Note: the PDK is modified. The flow below ran on ASAP7 with modified .lib files, in which the cells' delays, pin capacitances and power were randomly rescaled. The results are therefore not those of the original ASAP7. The other PDK files (.lef, .gds, wire RC) are unchanged.

<file path="src/rtl/if_id_queue.sv">
// IF/ID instruction queue: a DEPTH-entry FIFO of {instr, pc, pc4} between fetch and decode.
// Optional IFQ_PERF_CNT_EN adds stall_cnt and flush_cnt performance counters.
module if_id_queue #(
  parameter int unsigned DATA_WIDTH = 32,
  parameter int unsigned DEPTH      = 4
) (
  input  logic                      clk,
  input  logic                      rst,
  input  logic                      in_valid,
  input  logic [DATA_WIDTH-1:0]     in_instr,
  input  logic [DATA_WIDTH-1:0]     in_pc,
  input  logic [DATA_WIDTH-1:0]     in_pc4,
  output logic                      in_ready,
  output logic                      out_valid,
  output logic [DATA_WIDTH-1:0]     out_instr,
  output logic [DATA_WIDTH-1:0]     out_pc,
  output logic [DATA_WIDTH-1:0]     out_pc4,
  input  logic                      out_ready,
  input  logic                      flush,
`ifdef IFQ_PERF_CNT_EN
  output logic [31:0]               stall_cnt,
  output logic [31:0]               flush_cnt,
`endif
  output logic [$clog2(DEPTH):0]    count
);

  localparam int unsigned PtrW = $clog2(DEPTH);
  localparam int unsigned CntW = PtrW + 1;
  localparam logic [CntW-1:0]       FullCnt = CntW'(DEPTH);
  localparam logic [DATA_WIDTH-1:0] Nop     = DATA_WIDTH'(32'h0000_0013);

  logic [DATA_WIDTH-1:0] instr_q [DEPTH];
  logic [DATA_WIDTH-1:0] pc_q    [DEPTH];
  logic [DATA_WIDTH-1:0] pc4_q   [DEPTH];

  logic [PtrW-1:0] rptr_q, rptr_d;
  logic [PtrW-1:0] wptr_q, wptr_d;
  logic [CntW-1:0] count_q, count_d;
  logic            push, pop;

  assign in_ready  = (count_q != FullCnt) && !flush;
  assign out_valid = (count_q != '0);
  assign push      = in_valid && in_ready;
  assign pop       = out_valid && out_ready;
  assign count     = count_q;

  // No bypass: the head is only driven from storage, NOP/zero when empty.
  assign out_instr = out_valid ? instr_q[rptr_q] : Nop;
  assign out_pc    = out_valid ? pc_q[rptr_q]    : '0;
  assign out_pc4   = out_valid ? pc4_q[rptr_q]   : '0;

  always_comb begin
    rptr_d  = rptr_q;
    wptr_d  = wptr_q;
    count_d = count_q;
    if (flush) begin
      rptr_d  = '0;
      wptr_d  = '0;
      count_d = '0;
    end else begin
      if (push) wptr_d = wptr_q + PtrW'(1);
      if (pop)  rptr_d = rptr_q + PtrW'(1);
      unique case ({push, pop})
        2'b10:   count_d = count_q + CntW'(1);
        2'b01:   count_d = count_q - CntW'(1);
        default: count_d = count_q;
      endcase
    end
  end

  always_ff @(posedge clk) begin
    if (!rst) begin
      rptr_q  <= '0;
      wptr_q  <= '0;
      count_q <= '0;
    end else begin
      rptr_q  <= rptr_d;
      wptr_q  <= wptr_d;
      count_q <= count_d;
    end
  end

  // Storage is never reset; count gates visibility of stale contents.
  always_ff @(posedge clk) begin
    if (rst && push) begin
      instr_q[wptr_q] <= in_instr;
      pc_q[wptr_q]    <= in_pc;
      pc4_q[wptr_q]   <= in_pc4;
    end
  end

`ifdef IFQ_PERF_CNT_EN
  logic [31:0] stall_cnt_q, flush_cnt_q;

  always_ff @(posedge clk) begin
    if (!rst) begin
      stall_cnt_q <= '0;
      flush_cnt_q <= '0;
    end else begin
      if (in_valid && !in_ready && !flush) stall_cnt_q <= stall_cnt_q + 32'd1;
      if (flush)                           flush_cnt_q <= flush_cnt_q + 32'd1;
    end
  end

  assign stall_cnt = stall_cnt_q;
  assign flush_cnt = flush_cnt_q;
`endif

endmodule

</file>
<file path="config.mk">
export PLATFORM = asap7
export DESIGN_NAME = if_id_queue
export DESIGN_NICKNAME = d
export VERILOG_FILES = /design/src/rtl/if_id_queue.sv
export SDC_FILE = /design/constraint.sdc
export NUM_CORES = 1
export LEC_CHECK = 0
export BUFFER_PORTS_ARGS = -buffer_cell BUFx2_ASAP7_75t_R
export CAP_MARGIN = 15
export CORE_MARGIN = 2
export CORE_UTILIZATION = 40
export CORNER = TC
export DETAILED_ROUTE_END_ITERATION = 8
export GPL_ROUTABILITY_DRIVEN = 0
export HOLD_SLACK_MARGIN = 8.0
export SLEW_MARGIN = 15
export SYNTH_ARGS = -nofsm -noshare
export SYNTH_HDL_FRONTEND = slang
export SYNTH_SLANG_ARGS = --single-unit
export TC_NLDM_LIB_FILES = /design/modified/asap7sc7p5t_AO_RVT_TT_nldm_211120.lib /design/modified/asap7sc7p5t_INVBUF_RVT_TT_nldm_220122.lib /design/modified/asap7sc7p5t_OA_RVT_TT_nldm_211120.lib /design/modified/asap7sc7p5t_SIMPLE_RVT_TT_nldm_211120.lib /design/modified/asap7sc7p5t_SEQ_RVT_TT_nldm_220123.lib
</file>
<file path="constraint.sdc">
# times in ps, capacitances in fF
create_clock -name clk -period 330 [get_ports clk]
set_input_delay 33 -clock clk [delete_from_list [all_inputs] [get_ports clk]]
set_output_delay 33 -clock clk [all_outputs]
set_load 2 [all_outputs]
</file>
<file path="asap7_excerpts/config.mk">
# Some lines of asap7/config.mk
# The design's config.mk overrides what is set with ?=.
export DONT_USE_CELLS          = *x1p*_ASAP7* *xp*_ASAP7*
export DONT_USE_CELLS          += SDF* ICG*
export PLACE_DENSITY ?= 0.60
export MIN_ROUTING_LAYER       ?= M2
export MIN_CLK_ROUTING_LAYER   ?= M4
export MAX_ROUTING_LAYER       ?= M7
</file>
<file path="asap7_excerpts/tech.lef">
# Some lines of asap7/lef/asap7_tech_1x_201209.lef
LAYER M1
  TYPE ROUTING ;
  DIRECTION VERTICAL ;
  PITCH 0.036 ;
  WIDTH 0.018 ;
END M1
LAYER M2
  TYPE ROUTING ;
  DIRECTION HORIZONTAL ;
  WIDTH 0.018 ;
  PITCH 0.045 0.036 ;
END M2
LAYER M3
  TYPE ROUTING ;
  DIRECTION VERTICAL ;
  PITCH 0.036 ;
  WIDTH 0.018 ;
END M3
LAYER M4
  TYPE ROUTING ;
  DIRECTION HORIZONTAL ;
  PITCH 0.048 ;
  WIDTH 0.024 ;
END M4
LAYER M5
  TYPE ROUTING ;
  DIRECTION VERTICAL ;
  PITCH 0.048 ;
  WIDTH 0.024 ;
END M5
LAYER M6
  TYPE ROUTING ;
  DIRECTION HORIZONTAL ;
  PITCH 0.064 ;
  WIDTH 0.032 ;
END M6
LAYER M7
  TYPE ROUTING ;
  DIRECTION VERTICAL ;
  PITCH 0.064 ;
  WIDTH 0.032 ;
  TYPE ROUTING ;
  DIRECTION VERTICAL ;
END M7
# Some lines of asap7/lef/asap7sc7p5t_28_R_1x_220121a.lef
SITE asap7sc7p5t
  CLASS CORE ;
  SIZE 0.054 BY 0.270 ;
END asap7sc7p5t
</file>
<file path="asap7_excerpts/setRC.tcl">
# Some lines of asap7/setRC.tcl
# kohm/um and fF/um, for estimates until the routed wires are extracted.
set_layer_rc -layer M2 -resistance 4.62311E-02 -capacitance 1.84542E-01
set_layer_rc -layer M3 -resistance 3.63251E-02 -capacitance 1.53955E-01
set_layer_rc -layer M4 -resistance 2.03083E-02 -capacitance 1.89434E-01
set_layer_rc -layer M5 -resistance 1.93005E-02 -capacitance 1.71593E-01
set_layer_rc -layer M6 -resistance 1.18619E-02 -capacitance 1.76146E-01
set_layer_rc -layer M7 -resistance 1.25311E-02 -capacitance 1.47030E-01
set_wire_rc -signal -resistance 3.23151E-02 -capacitance 1.73323E-01
set_wire_rc -clock -resistance 5.13971E-02 -capacitance 1.44549E-01
</file>
<file path="asap7_excerpts/modified/cells.lib">
/* Modified .lib (not the original ASAP7 values) */
/* Excerpt of the modified library that the flow read. It holds, for a selection of cell families,
   the type with the most instances after synthesis of run 1. Some cells of the worst setup path
   after synthesis of run 1 are included. Delay tables are given for some arcs of that path, cut to
   the rows and columns near its slews and loads. Of an arc's conditions, only those that set its
   delay on the path are kept. Further tables are examples, with their first few index points only.
   All files have the units and conditions of the first. Everything else is left out. */
/* /design/modified/asap7sc7p5t_AO_RVT_TT_nldm_211120.lib (modified) */
library (asap7sc7p5t_AO_RVT_TT_nldm_211120) {
  delay_model : table_lookup;
  capacitive_load_unit (1,ff);
  leakage_power_unit : "1pW";
  time_unit : "1ps";
  voltage_unit : "1V";
  nom_voltage : 0.7;
  lu_table_template (delay_template_7x7_x1) {
    variable_1 : input_net_transition;
    variable_2 : total_output_net_capacitance;
  }
  power_lut_template (power_template_7x7_x1) {
    variable_1 : input_transition_time;
    variable_2 : total_output_net_capacitance;
  }
  cell (AO21x1_ASAP7_75t_R) {
    area : 0.08748;
    leakage_power () {
      value : 143.173;
    }
    pin (Y) {
      direction : output;
      function : "(A1 * A2) + (B)";
      timing () {
        related_pin : "B";
        timing_sense : positive_unate;
        timing_type : combinational;
        when : "(!A1 * A2)";
        cell_rise (delay_template_7x7_x1) {
          index_1 ("10, 20");
          index_2 ("0.72, 1.44");
          values ( \
            "20.0138, 24.0008", \
            "23.8431, 27.8422" \
          );
        }
      }
      internal_power () {
        related_pin : "B";
        when : "(!A1 * !A2)";
        rise_power (power_template_7x7_x1) {
          index_1 ("5, 10, 20");
          index_2 ("0.72, 1.44");
          values ( \
            "0.19709, 0.204996", \
            "0.188978, 0.196437", \
            "0.18103, 0.187316" \
          );
        }
      }
    }
    pin (A1) {
      direction : input;
      capacitance : 0.567145;
    }
    pin (A2) {
      direction : input;
      capacitance : 0.58142;
    }
    pin (B) {
      direction : input;
      capacitance : 0.582152;
    }
  }
}
/* /design/modified/asap7sc7p5t_INVBUF_RVT_TT_nldm_220122.lib (modified) */
library (asap7sc7p5t_INVBUF_RVT_TT_nldm_211120) {
  lu_table_template (delay_template_7x7_x1) {
    variable_1 : input_net_transition;
    variable_2 : total_output_net_capacitance;
  }
  cell (BUFx2_ASAP7_75t_R) {
    area : 0.0729;
    leakage_power () {
      value : 145.976;
    }
    pin (Y) {
      direction : output;
      function : "A";
    }
    pin (A) {
      direction : input;
      capacitance : 0.539622;
    }
  }
  cell (BUFx3_ASAP7_75t_R) {
    area : 0.08748;
    pin (Y) {
      direction : output;
      function : "A";
      timing () {
        related_pin : "A";
        timing_sense : positive_unate;
        timing_type : combinational;
        cell_rise (delay_template_7x7_x1) {
          index_1 ("10, 20");
          index_2 ("2.88, 5.76, 11.52");
          values ( \
            "16.5776, 20.1635, 26.8656", \
            "19.355, 22.9168, 29.547" \
          );
        }
      }
    }
    pin (A) {
      direction : input;
      capacitance : 0.635886;
    }
  }
  cell (INVx1_ASAP7_75t_R) {
    area : 0.04374;
    leakage_power () {
      value : 60.3674;
    }
    pin (Y) {
      direction : output;
      function : "!A";
      timing () {
        related_pin : "A";
        timing_sense : negative_unate;
        timing_type : combinational;
        cell_rise (delay_template_7x7_x1) {
          index_1 ("20, 40, 80");
          index_2 ("0.72, 1.44");
          values ( \
            "8.11524, 10.688", \
            "10.9829, 14.489", \
            "14.7587, 19.6863" \
          );
        }
      }
    }
    pin (A) {
      direction : input;
      capacitance : 0.60133;
    }
  }
}
/* /design/modified/asap7sc7p5t_OA_RVT_TT_nldm_211120.lib (modified) */
library (asap7sc7p5t_OA_RVT_TT_nldm_211120) {
  lu_table_template (delay_template_7x7_x1) {
    variable_1 : input_net_transition;
    variable_2 : total_output_net_capacitance;
  }
  power_lut_template (power_template_7x7_x1) {
    variable_1 : input_transition_time;
    variable_2 : total_output_net_capacitance;
  }
  cell (OA211x2_ASAP7_75t_R) {
    area : 0.11664;
    leakage_power () {
      value : 171.122;
    }
    pin (Y) {
      direction : output;
      function : "(A1 * B * C) + (A2 * B * C)";
      timing () {
        related_pin : "A1";
        timing_sense : positive_unate;
        timing_type : combinational;
        cell_rise (delay_template_7x7_x1) {
          index_1 ("5, 10");
          index_2 ("1.44, 2.88");
          values ( \
            "21.3603, 24.7597", \
            "22.5044, 25.9081" \
          );
        }
      }
      internal_power () {
        related_pin : "C";
        when : "(!A1 * A2 * B)";
        rise_power (power_template_7x7_x1) {
          index_1 ("5, 10, 20");
          index_2 ("1.44, 2.88, 5.76");
          values ( \
            "0.33571, 0.346737, 0.360826", \
            "0.332194, 0.343469, 0.358526", \
            "0.329689, 0.3401, 0.354252" \
          );
        }
      }
    }
    pin (A1) {
      direction : input;
      capacitance : 0.600353;
    }
    pin (A2) {
      direction : input;
      capacitance : 0.635797;
    }
    pin (B) {
      direction : input;
      capacitance : 0.484389;
    }
    pin (C) {
      direction : input;
      capacitance : 0.497478;
    }
  }
}
/* /design/modified/asap7sc7p5t_SIMPLE_RVT_TT_nldm_211120.lib (modified) */
library (asap7sc7p5t_SIMPLE_RVT_TT_nldm_211120) {
  lu_table_template (delay_template_7x7_x1) {
    variable_1 : input_net_transition;
    variable_2 : total_output_net_capacitance;
  }
  cell (AND3x1_ASAP7_75t_R) {
    area : 0.08748;
    leakage_power () {
      value : 95.722;
    }
    pin (Y) {
      direction : output;
      function : "(A * B * C)";
      timing () {
        related_pin : "A";
        timing_sense : positive_unate;
        timing_type : combinational;
        cell_rise (delay_template_7x7_x1) {
          index_1 ("10, 20");
          index_2 ("0.72, 1.44");
          values ( \
            "28.9988, 33.7859", \
            "32.5814, 37.2309" \
          );
        }
      }
      timing () {
        related_pin : "C";
        timing_sense : positive_unate;
        timing_type : combinational;
        cell_rise (delay_template_7x7_x1) {
          index_1 ("10, 20");
          index_2 ("0.72, 1.44, 2.88");
          values ( \
            "30.3555, 35.0334, 43.1097", \
            "32.5448, 37.2104, 45.2672" \
          );
        }
      }
    }
    pin (A) {
      direction : input;
      capacitance : 0.536677;
    }
    pin (B) {
      direction : input;
      capacitance : 0.503244;
    }
    pin (C) {
      direction : input;
      capacitance : 0.502584;
    }
  }
  cell (NAND2x1_ASAP7_75t_R) {
    area : 0.08748;
    leakage_power () {
      value : 80.2872;
    }
    pin (Y) {
      direction : output;
      function : "(!A) + (!B)";
      timing () {
        related_pin : "A";
        timing_sense : negative_unate;
        timing_type : combinational;
        cell_rise (delay_template_7x7_x1) {
          index_1 ("5, 10, 20");
          index_2 ("0.72, 1.44, 2.88");
          values ( \
            "7.36774, 9.47232, 13.5772", \
            "8.58567, 10.7593, 14.8505", \
            "11.183, 13.3157, 17.4576" \
          );
        }
      }
    }
    pin (A) {
      direction : input;
      capacitance : 1.28724;
    }
    pin (B) {
      direction : input;
      capacitance : 1.28743;
    }
  }
  cell (NOR2x1_ASAP7_75t_R) {
    area : 0.08748;
    leakage_power () {
      value : 113.247;
    }
    pin (Y) {
      direction : output;
      function : "(!A * !B)";
      timing () {
        related_pin : "A";
        timing_sense : negative_unate;
        timing_type : combinational;
        cell_rise (delay_template_7x7_x1) {
          index_1 ("5, 10");
          index_2 ("0.72, 1.44");
          values ( \
            "6.93212, 9.02769", \
            "8.05518, 10.1673" \
          );
        }
      }
    }
    pin (A) {
      direction : input;
      capacitance : 0.981333;
    }
    pin (B) {
      direction : input;
      capacitance : 0.996836;
    }
  }
  cell (OR3x1_ASAP7_75t_R) {
    area : 0.08748;
    leakage_power () {
      value : 156.083;
    }
    pin (Y) {
      direction : output;
      function : "(A) + (B) + (C)";
      timing () {
        related_pin : "A";
        timing_sense : positive_unate;
        timing_type : combinational;
        cell_rise (delay_template_7x7_x1) {
          index_1 ("5, 10, 20");
          index_2 ("0.72, 1.44, 2.88");
          values ( \
            "9.97853, 12.2737, 16.6355", \
            "11.2353, 13.5262, 17.8948", \
            "13.3915, 15.688, 20.0615" \
          );
        }
      }
    }
    pin (A) {
      direction : input;
      capacitance : 0.816282;
    }
    pin (B) {
      direction : input;
      capacitance : 0.763226;
    }
    pin (C) {
      direction : input;
      capacitance : 0.76362;
    }
  }
  cell (XNOR2x2_ASAP7_75t_R) {
    area : 0.16038;
    leakage_power () {
      value : 264.921;
    }
    pin (Y) {
      direction : output;
      function : "(A * B) + (!A * !B)";
      timing () {
        related_pin : "A";
        timing_sense : positive_unate;
        timing_type : combinational;
        when : "B";
        cell_rise (delay_template_7x7_x1) {
          index_1 ("5, 10");
          index_2 ("1.44, 2.88");
          values ( \
            "19.8862, 23.2423", \
            "20.9348, 24.2904" \
          );
        }
      }
    }
    pin (A) {
      direction : input;
      capacitance : 1.2839;
    }
    pin (B) {
      direction : input;
      capacitance : 1.24126;
    }
  }
}
/* /design/modified/asap7sc7p5t_SEQ_RVT_TT_nldm_220123.lib (modified) */
library (asap7sc7p5t_SEQ_RVT_TT_nldm_220123) {
  lu_table_template (delay_template_7x7) {
    variable_1 : input_net_transition;
    variable_2 : total_output_net_capacitance;
  }
  power_lut_template (passive_power_template_7x1) {
    variable_1 : input_transition_time;
  }
  cell (DFFHQNx1_ASAP7_75t_R) {
    area : 0.2916;
    leakage_power () {
      value : 372.174;
    }
    pin (QN) {
      direction : output;
      function : "IQN";
      timing () {
        related_pin : "CLK";
        timing_sense : non_unate;
        timing_type : rising_edge;
        cell_fall (delay_template_7x7) {
          index_1 ("5, 10");
          index_2 ("0.72, 1.44, 2.88");
          values ( \
            "53.1139, 59.236, 68.9655", \
            "55.1483, 61.2688, 70.9992" \
          );
        }
      }
    }
    pin (CLK) {
      direction : input;
      capacitance : 0.636146;
      internal_power () {
        when : "(!D * !QN)";
        fall_power (passive_power_template_7x1) {
          index_1 ("5, 10");
          values ( \
            "0.659913, 0.655966" \
          );
        }
      }
    }
    pin (D) {
      direction : input;
      capacitance : 0.748821;
    }
    ff (IQN,IQNN) {
      clocked_on : "CLK";
      next_state : "!D";
    }
  }
}
</file>
(results with the modified .lib)
# After elaboration in Yosys (flattened, before gate mapping)
# Memory sizes are Yosys's and may differ from the RTL's. A register that Yosys moved wholly into a read port is not among the register bits.
# Index checks and enable logic that the tools add are counted.
totals:
  reg_bits: 7
  mem_bits_rw: 384
  output_inout_bits: 101
  mem_count: 3
mem_list:
  columns: ["name", "words", "width", "read_ports", "rd_clocked_by_memory_dff", "write_ports", "line_no", "source"]
  rows:
  - ["instr_q", 4, 32, 1, 1, 1, "32", "logic [DATA_WIDTH-1:0] instr_q [DEPTH];"]
  - ["pc4_q", 4, 32, 1, 1, 1, "34", "logic [DATA_WIDTH-1:0] pc4_q [DEPTH];"]
  - ["pc_q", 4, 32, 1, 1, 1, "33", "logic [DATA_WIDTH-1:0] pc_q [DEPTH];"]
classes:
  add_sub_neg: 4
  n_eq_ne: 3
  n_mux: 12
  bitwise: 1
  n_reduce_logical: 8
ops:
  columns: ["cell", "n"]
  rows:
  - ["two-way mux 32 bit", 3]
  - ["two-way mux 2 bit", 6]
  - ["one-hot mux 3 bit (2 select lines)", 1]
  - ["adder 2 x 1 -> 2 bit (second input constant)", 2]
  - ["logical AND 1 bit", 4]
  - ["adder 3 x 1 -> 3 bit (second input constant)", 1]
  - ["!= test 3 bit (second input constant)", 1]
  - ["nonzero test 3 bit", 1]
  - ["subtractor 3 x 1 -> 3 bit (second input constant)", 1]
  - ["equality test 2 x 1 -> 1 bit (second input constant)", 1]
  - ["equality test 2 bit (second input constant)", 1]
  - ["two-way mux 1 bit", 2]
  - ["nonzero test 2 bit", 1]
  - ["OR reduction 2 bit", 1]
  - ["logical NOT 1 bit", 1]
  - ["NOT 1 bit", 1]

# Logic depth before layout (Yosys ltp)
# Gate-level depths: netlist of run 1.
depth:
  ltp_word: 6
  depth_mapped: 8

# Worst setup path after synthesis of run 1
# OpenSTA, ideal clock, no wires.
synth_timing:
  kind: "reg-to-reg"
  start: "register wptr_q[1]"
  end: "memory instr_q[2][10]"
  arrival_time_ps: 227.2
  t_required_ps: 305.6
  slack_ps: 78.4
  stages_incl_launch_ff: 8
  path_buffers: 3
  cell_sequence: "DFFHQNx1 -> INVx1 -> AND3x1 -> BUFx3 -> BUFx3 -> BUFx3 -> AND3x1 -> AO21x1"
synth_lines:
  columns: ["element", "line_no", "source"]
  rows:
  - ["from (decl)", "37", "logic [PtrW-1:0] wptr_q, wptr_d;"]
  - ["from (signal assigned)", "78", "wptr_q <= wptr_d;"]
  - ["to (decl)", "32", null]
# No word-level cell before the write port.

# Use of the excerpt's cells after synthesis of run 1
synth_cells_by_type:
  columns: ["lib_cell", "n", "total_area_um2"]
  rows:
  - ["DFFHQNx1", 393, 114.599]
  - ["AO21x1", 297, 25.982]
  - ["INVx1", 297, 12.991]
  - ["AND3x1", 198, 17.321]
  - ["NAND2x1", 196, 17.146]
  - ["OA211x2", 194, 22.628]
  - ["BUFx2", 131, 9.550]
  - ["BUFx3", 46, 4.024]
  - ["OR3x1", 7, 0.612]
  - ["XNOR2x2", 3, 0.481]
  - ["NOR2x1", 1, 0.087]
  - ["types not in the excerpt (16)", 420, 46.948]
  - ["all cells", 2183, 272.369]

# Slew, load and delay along the worst setup path after synthesis of run 1
# OpenSTA, ideal clock, no wires.
synth_path_start:
  kind: "reg-to-reg"
  launch_clk_at_ps: 0.0
synth_path_arcs:
  columns: ["lib_cell", "pins", "edge_in_out", "in_slew_ps", "load_fF", "cell_delay_ps"]
  rows:
  - ["DFFHQNx1", "CLK->QN", "rise->fall", 0.0, 2.85, 66.7]
  - ["INVx1", "A->Y", "fall->rise", 40.7, 0.98, 12.3]
  - ["AND3x1", "A->Y", "rise->rise", 13.8, 0.64, 29.8]
  - ["BUFx3", "A->Y", "rise->rise", 16.2, 5.98, 22.1]
  - ["BUFx3", "A->Y", "rise->rise", 18.4, 5.56, 22.2]
  - ["BUFx3", "A->Y", "rise->rise", 17.4, 5.03, 21.3]
  - ["AND3x1", "C->Y", "rise->rise", 16.2, 0.58, 30.8]
  - ["AO21x1", "B->Y", "rise->rise", 14.5, 0.75, 21.9]
synth_path_end:
  arrival_time_ps: 227.2
  t_required_ps: 305.6
  slack_ps: 78.4

(results with the modified .lib)
==> results_dict.tcl, run 1 <==
set metrics [dict create \
    outcome "complete, but fails checks" \
    violations "setup timing" \
    postRouteAntennaNets 0 \
    cp-start-kind "flop" \
    die_y_um 30.1 \
    slew_headroom 0.259 \
    final_area_um2 333 \
    ys_ff_latch 393 \
    finalMaxSlewViolations 0 \
    path_class "flop to output port" \
    drc_errors 0 \
    setup_viol 107 \
    clock_latency_ps 81 \
    rows 96 \
    share_comb_of_total_power 0.194 \
    seq_power_share 0.455 \
    fillers 3399 \
    netlist_area_um2 272 \
    finalCriticalPeriod_ps 360 \
    dieWidth_um 30.1 \
    yosysUniqueCellTypes 27 \
    yosysSeqAreaShare 0.421 \
    hold_viol_final 0 \
    holdWs_ps 9.07 \
    placed_cells 2478 \
    vias_per_cell 7.42 \
    cts_buffers 25 \
    hold_path_class "primary input to flop" \
    diodes 0 \
    wire_per_inst_um 2.51 \
    vias 21500 \
    grt_max_degree 118 \
    vdd_ir_drop_max_uv 6110 \
    synth_nets 2284 \
    initial_utilization 0.404 \
    gr-usage-all-layers 0.0919 \
    grt_pass1_vias 19400 \
    final_cell_count_no_fill 2903 \
    final_nets 2745 \
    leakagePower_nw 427 \
    synth_area_leader_cell "DFFHQNx1" \
    clkSlewWorstSetupHoldPaths_ps 18 \
    clock-sinks 393 \
    switching_power_mw 1.00 \
    avgSynthCellArea_um2 0.125 \
    timing.final.crit_share 1.09 \
    routed_wl_mm 7.29 \
    reg2reg_depth 7 \
    final_common_cell "BUFx2" \
    h-tree-depth 1 \
    reg2reg_slack_ps -5 \
    syn_inst 2183 \
    overflow 0 \
    coreArea_um2 675 \
    firstDrtPassIters 4 \
    drtIter0Drc 533 \
    skew_ps 8.47 \
    powerDensity_mw_per_mm2 13300 \
    cp.required_ps 297 \
    synthDominantCellAreaShare 0.421 \
    worst_slack_ps -29.6 \
    clock.fmax_mhz 2780 \
    die_area_um2 906 \
    io_buffers 201 \
    place_area_um2 285 \
    worst_pin_slew_ps 237 \
    yosysWarningCount 1 \
    grt_pass1_wl_mm 10.8 \
    cts.path.max_buffers 3 \
    p_int_mw 3.43 \
    switching_share 0.226 \
    cts-root-buf "BUFx8" \
    drive_above_1_share 0.407 \
    endpoint_kind "output port" \
    critical_path.max_fanout 43 \
    clkPwrFrac 0.350 \
    maxCapViolCount 0 \
    hold_depth 4 \
    final_cell_mix "BUFx2, DFFHQNx1, AO21x1" \
    rsz0062_at_grt "true" \
    dp_hpwl_mm 4.07 \
    synthToLayoutAreaGrowth_pct 22.2 \
    cp.arrival_ps 327 \
    cts_tree "built" \
    ios 202 \
    synth_area_leaders "DFFHQNx1, AO21x1, OA211x2, AOI21x1, AND3x1" \
]
-- power by group through the flow --
| stage | Sequential [mW] | Combinational, mW | Clock, mW |
|---|---|---|---|
| floorplan | 2.06 | 0.666 | 0 |
| global placement | 2.07 | 0.743 | 0 |
| detailed placement | 2.07 | 0.748 | 0 |
| CTS | 2.02 | 0.853 | 1.56 |
| global route | 2.03 | 0.893 | 1.60 |
| finish | 2.02 | 0.861 | 1.55 |
-- repair_timing --
item                                    4_1_cts  5_1_grt
gates cloned                                  5       11
hold endpoints to repair                    387        1
pin swaps                                    47       39
resized for setup                           143       33
setup buffers                                 7       14
hold buffers                                341        1
endpoints found under the setup margin       97      157
-- state kept, by name, indices dropped and copies added, names as in the netlist, named ones only --
register / count
pc4_q: 128
wptr_q: 2
instr_q: 128
pc_q: 128
count: 3
rptr_q: 2
-- through the flow --
stage          utilization  setup slack [ps]  setup TNS, ps  total power [mW]
5_1_grt              0.493             -35.8          -2496              4.52
3_5_place_dp         0.422              39.3              0              2.82
6_report             0.493             -29.6          -1393              4.44
4_1_cts              0.486             -16.3          -1059              4.44
3_3_place_gp         0.422              45.5              0              2.81
2_1_floorplan            -              78.4              0              2.73
-- synthesized netlist by cell type, drive strengths merged --
cell type  number
DFFHQN        393
NAND2         198
AND5            1
AO31            1
XNOR2           3
OR2             2
NOR2            1
AND3          198
OAI21           1
AND2            8
AO21          387
AOI21         192
OA21           95
INV           297
AOI22           1
OA211         194
OR3             7
BUF           204
-- layer usage --
metal / vias to the layer above / wire (um) / GRT usage / share of wire
M7: - / 0 / 0 / 0
M6: 0 / 0 / 0 / 0
M5: 2 / 199 / 0.0153 / 0.027
M4: 177 / 669 / 0.0190 / 0.092
M3: 1212 / 3580 / 0.189 / 0.49
M2: 11900 / 2840 / 0.221 / 0.39
M1: 8261 / - / - / -
-- kinds of logic after synthesis --
group / synth area share
compound gates: 0.332
xor+xnor: 0.00177
buf+inv: 0.111
flops: 0.421
simple gates: 0.134
-- layout make-up --
type                       instances  area [um2]  share of cell area
multi-input combinational       1289         128               0.383
timing repair buffer             638        59.2               0.178
tap                              241        7.03              0.0211
clock buffer                      41        11.1              0.0332
inverter                         297        13.1              0.0393
sequential                       393         115               0.344
clock inverter                     4       0.335             0.00101
-- critical path, stage by stage, from the launching register on --
cell and delay [ps]:
DFFHQNx3 91, BUFx6f 29, BUFx16f 24, OA211x2 39
OA21x2 20, BUFx6f 14
-- path summary, 6_finish.rpt --
kind,start,end
worst max-delay path,flop,out_pc[13]
worst min register to register,pc4_q[2][18]$_DFFE_PP_,pc4_q[2][18]$_DFFE_PP_
worst max register to register,count[0]$_SDFFE_PP0P_,pc4_q[3][25]$_DFFE_PP_
worst min-delay path,in_instr[12],instr_q[2][12]$_DFFE_PP_
Power figures use the tool's default switching activity.
==> run 2, diff against run 1 <==
--- a/config.mk
+++ b/config.mk
@@ -12,7 +12,9 @@
 export CORNER = TC
 export DETAILED_ROUTE_END_ITERATION = 8
 export GPL_ROUTABILITY_DRIVEN = 0
+export GPL_TIMING_DRIVEN = 0
 export HOLD_SLACK_MARGIN = 8.0
+export SKIP_CTS_REPAIR_TIMING = 1
 export SLEW_MARGIN = 15
 export SYNTH_ARGS = -nofsm -noshare
 export SYNTH_HDL_FRONTEND = slang
(results with the modified .lib)
==> results_dict.tcl, run 2 (synthesized netlist as in run 1, its figures left out) <==
set metrics [dict create \
    use_m4 0.0261 \
    cp.required_ps 297 \
    grt_pass1_vias 18600 \
    clkSlewWorstSetupHoldPaths_ps 22 \
    cp-start-kind "flop" \
    violations "setup timing" \
    final_nets 2851 \
    wire_per_inst_um 2.66 \
    cts_tree "built" \
    finalCriticalPeriod_ps 344 \
    holdWs_ps 7.85 \
    diodes 0 \
    leakagePower_nw 427 \
    drtIter0Drc 516 \
    clock_latency_ps 82 \
    clock.fmax_mhz 2910 \
    rows 96 \
    endpoint_kind "output port" \
    worst_slack_ps -13.6 \
    outcome "complete, but fails checks" \
    maxCapViolCount 0 \
    powerDensity_mw_per_mm2 13000 \
    use_m2 0.225 \
    hold_viol_final 0 \
    skew_ps 9.85 \
    timing.final.crit_share 1.04 \
    rsz0062_at_grt "true" \
    vias 22200 \
    path_class "flop to output port" \
    postRouteAntennaNets 0 \
    cts.path.max_buffers 3 \
    fillers 3497 \
    vias_per_cell 7.38 \
    finalMaxSlewViolations 0 \
    tns_ps -765 \
    dp_hpwl_mm 5.49 \
    drive_above_1_share 0.428 \
    initial_utilization 0.404 \
    grt_pass1_wl_mm 11.0 \
    h-tree-depth 1 \
    largestRegisters "instr_q (128), pc4_q (128), pc_q (128)" \
    critical_path.max_fanout 10 \
    vdd_ir_drop_max_uv 7550 \
    routed_wl_mm 8.00 \
    final_common_cell "BUFx2" \
    reg2reg_slack_ps 21 \
    die_y_um 30.1 \
    grt_max_degree 21 \
    cts_buffers 25 \
    use_m3 0.196 \
    synthToLayoutAreaGrowth_pct 23.6 \
    io_buffers 201 \
    top_usage_layer "M2" \
    dieWidth_um 30.1 \
    setup_viol 89 \
    coreArea_um2 675 \
    final_cell_mix "BUFx2, DFFHQNx1, AO21x1" \
    firstDrtPassIters 5 \
    slew_headroom 0.792 \
    drc_errors 0 \
    clock-sinks 393 \
    die_area_um2 906 \
    worst_pin_slew_ps 66.6 \
    final_area_um2 337 \
    gr-usage-all-layers 0.0962 \
    place_area_um2 294 \
    cp.arrival_ps 311 \
    hold_path_class "primary input to flop" \
    overflow 0 \
    ios 202 \
    cts-root-buf "BUFx8" \
]
## run 2: cell count changes in the layout (fill, tap and decap cells not counted), moves of 2 or more
cell	previous run	this run
DFFHQNx3	2	0
BUFx4f	2	15
BUFx10	17	6
BUFx5	3	5
BUFx24	7	1
BUFx16f	27	22
BUFx3	35	75
BUFx2	500	568
## run 2: power breakdown
group / total [mW] / internal [mW] / switching, mW
sequential: 2.02 / 1.90 / 0.124
combinational: 0.894 / 0.618 / 0.275
clock: 1.45 / 0.830 / 0.623
total: 4.37 / 3.34 / 1.02
## run 2: cell type report
type	instances	area, um2	share of cell area
multi-input cells	1289	127	0.379
flip-flops and latches	393	115	0.341
repair buffers	540	42.1	0.125
plain buffers	204	22.0	0.0655
inverters	297	13.0	0.0388
clock buffers	36	9.71	0.0288
well taps	241	7.03	0.0209
clock inverters	6	0.583	0.00173
## run 2: critical path, cell delays in order (launching register included)
cell and delay (ps):
DFFHQNx1 64, BUFx6f 18, AND3x1 28, BUFx3 23, INVx4 10, BUFx12f 16, BUFx12f 23, OA21x2 16
BUFx3 17
## run 2: through the flow
stage,power (mW),util,setup WS (ps),cells
final,4.37,0.499,-13.6,3006
after global routing,4.45,0.499,-21.5,3006
after CTS,4.25,0.451,-69.6,2667
after detailed placement,2.84,0.436,21.3,2625
after global placement,2.84,0.436,21.0,2625
after floorplan,2.73,-,78.4,2183
## run 2: metal layers
| layer | wire, um | part of all wire | vias up |
|---|---|---|---|
| M3 | 3850 | 0.48 | 1394 |
| M6 | 0 | 0 | 0 |
| M1 | - | - | 8470 |
| M7 | 0 | 0 | - |
| M4 | 794 | 0.099 | 185 |
| M5 | 254 | 0.032 | 0 |
| M2 | 3090 | 0.39 | 12100 |
## run 2: path summary, 6_finish.rpt
path | startpoint | end | cells past startpoint
setup / recovery | count[0]$_SDFFE_PP0P_ | out_pc4[0] | 8
hold / removal | in_pc4[28] | pc4_q[1][28]$_DFFE_PP_ | 4
setup reg to reg | count[0]$_SDFFE_PP0P_ | pc_q[3][22]$_DFFE_PP_ | 10
hold reg to reg | pc4_q[2][23]$_DFFE_PP_ | pc4_q[2][23]$_DFFE_PP_ | 2
==> run 3, diff against run 2 <==
--- a/config.mk
+++ b/config.mk
@@ -5,7 +5,7 @@
 export SDC_FILE = /design/constraint.sdc
 export NUM_CORES = 1
 export LEC_CHECK = 0
-export BUFFER_PORTS_ARGS = -buffer_cell BUFx2_ASAP7_75t_R
+export BUFFER_PORTS_ARGS = -buffer_cell BUFx4_ASAP7_75t_R
 export CAP_MARGIN = 15
 export CORE_MARGIN = 2
 export CORE_UTILIZATION = 40
(results with the modified .lib)
==> results_dict.tcl, run 3 (synthesized netlist as in run 1, its figures left out) <==
set metrics [dict create \
    skew_ps 8.82 \
    ff_latch_area_um2 115 \
    setup_viol 89 \
    violations "setup timing" \
    cts.path.max_buffers 3 \
    vias 22100 \
    hold_path_class "primary input to flop" \
    dieWidth_um 30.1 \
    synthToLayoutAreaGrowth_pct 23.6 \
    reg2reg_depth 9 \
    clock-sinks 393 \
    io_buffers 201 \
    grt_pass1_wl_mm 11.0 \
    slew_headroom 0.787 \
    outcome "complete, but fails checks" \
    worst_slack_ps -21.8 \
    clkSlewWorstSetupHoldPaths_ps 17 \
    grt_pass1_vias 18300 \
    initial_utilization 0.404 \
    powerDensity_mw_per_mm2 13000 \
    coreArea_um2 675 \
    h-tree-depth 1 \
    maxCapViolCount 0 \
    drive_above_1_share 0.406 \
    timing.final.crit_share 1.07 \
    fillers 3543 \
    largestRegisters "instr_q (128), pc4_q (128), pc_q (128)" \
    die_area_um2 906 \
    reg2reg_from "count[0]$_SDFFE_PP0P_" \
    wire_per_inst_um 2.80 \
    cpPeakStageDelay_ps 64 \
    finalMaxSlewViolations 0 \
    path_cells "BUFx6f, AND3x1, BUFx3, INVx4, BUFx12f, BUFx12f, OA21x2, BUFx6f" \
    vdd_ir_drop_max_uv 5580 \
    cp-start-kind "flop" \
    firstDrtPassIters 5 \
    grt_max_degree 21 \
    diodes 0 \
    placed_cells 2625 \
    clock.fmax_mhz 2840 \
    vias_per_cell 7.60 \
    final_nets 2747 \
    drc_errors 0 \
    tns_ps -1217 \
    cts_tree "built" \
    cp.arrival_ps 319 \
    routed_wl_mm 8.12 \
    final_area_um2 337 \
    hold_viol_final 0 \
    final_cell_mix "DFFHQNx1, AO21x1, INVx1" \
    die_y_um 30.1 \
    gr-usage-all-layers 0.0966 \
    place_area_um2 300 \
    hold_depth 4 \
    cp.required_ps 297 \
    cpMaxStageDelayCell "DFFHQNx1" \
    endpoint_kind "output port" \
    postRouteAntennaNets 0 \
    rows 96 \
    startpoint "count[0]$_SDFFE_PP0P_" \
    overflow 0 \
    critical_path.max_fanout 8 \
    drtIter0Drc 502 \
    leakagePower_nw 441 \
    path_class "flop to output port" \
    finalCriticalPeriod_ps 352 \
    final_common_cell "DFFHQNx1" \
    dp_hpwl_mm 5.49 \
    rsz0062_at_grt "true" \
    min-delay-start "in_instr[19]" \
    ios 202 \
    cts_buffers 25 \
    clock_latency_ps 82 \
    final_cell_count_no_fill 2903 \
    multi_input_area_um2 127 \
    cts-root-buf "BUFx8" \
    worst_pin_slew_ps 68.2 \
]
run 3: worst paths after layout:
check,end,slack (ps)
setup / recovery,out_pc4[0],-22
hold / removal,instr_q[1][19]$_DFFE_PP_,11
setup reg to reg,instr_q[1][6]$_DFFE_PP_,29
hold reg to reg,instr_q[2][18]$_DFFE_PP_,76
run 3: layout make-up:
| type | instances | area share |
|---|---|---|
| plain buffers | 204 | 0.0667 |
| clock buffers | 35 | 0.0292 |
| clock inverters | 8 | 0.00186 |
| inverters | 297 | 0.0388 |
| multi-input cells | 1289 | 0.379 |
| flip-flops and latches | 393 | 0.340 |
| well taps | 241 | 0.0209 |
| repair buffers | 436 | 0.124 |
run 3: stage by stage:
stage	setup WS [ps]	hold WS, ps	utilization	total power [mW]
floorplan	78.4	38.8	-	2.73
CTS	-71.8	-26.4	0.460	4.29
finish	-21.8	11.1	0.499	4.36
global placement	17.5	63.2	0.445	2.86
detailed placement	19.8	63.1	0.445	2.87
global route	-29.4	7.12	0.499	4.44
run 3: critical path, delay by kind of cell, from the launching register on:
| kind | cells | cell delay [ps] |
|---|---|---|
| buffers and inverters | 6 | 108 |
| DFF | 1 | 64 |
| and+or+nand+nor | 1 | 29 |
| AOI/OAI and AO/OA | 1 | 16 |
run 3: report_power, final:
group / switching (mW) / internal (mW) / total (mW)
registers: 0.123 / 1.90 / 2.02
clock network: 0.621 / 0.844 / 1.47
logic: 0.268 / 0.606 / 0.875
run 3: layer usage:
metal  part of all wire  routed length (um)  track usage  vias up
M1                    -                   -            -     8263
M2                 0.38                3100        0.227    12100
M3                 0.48                3880        0.198     1509
M4                 0.11                 906       0.0267      198
M5                0.029                 233       0.0173        4
M6              0.00012                   1            0        0
M7                    0                   0            0        -
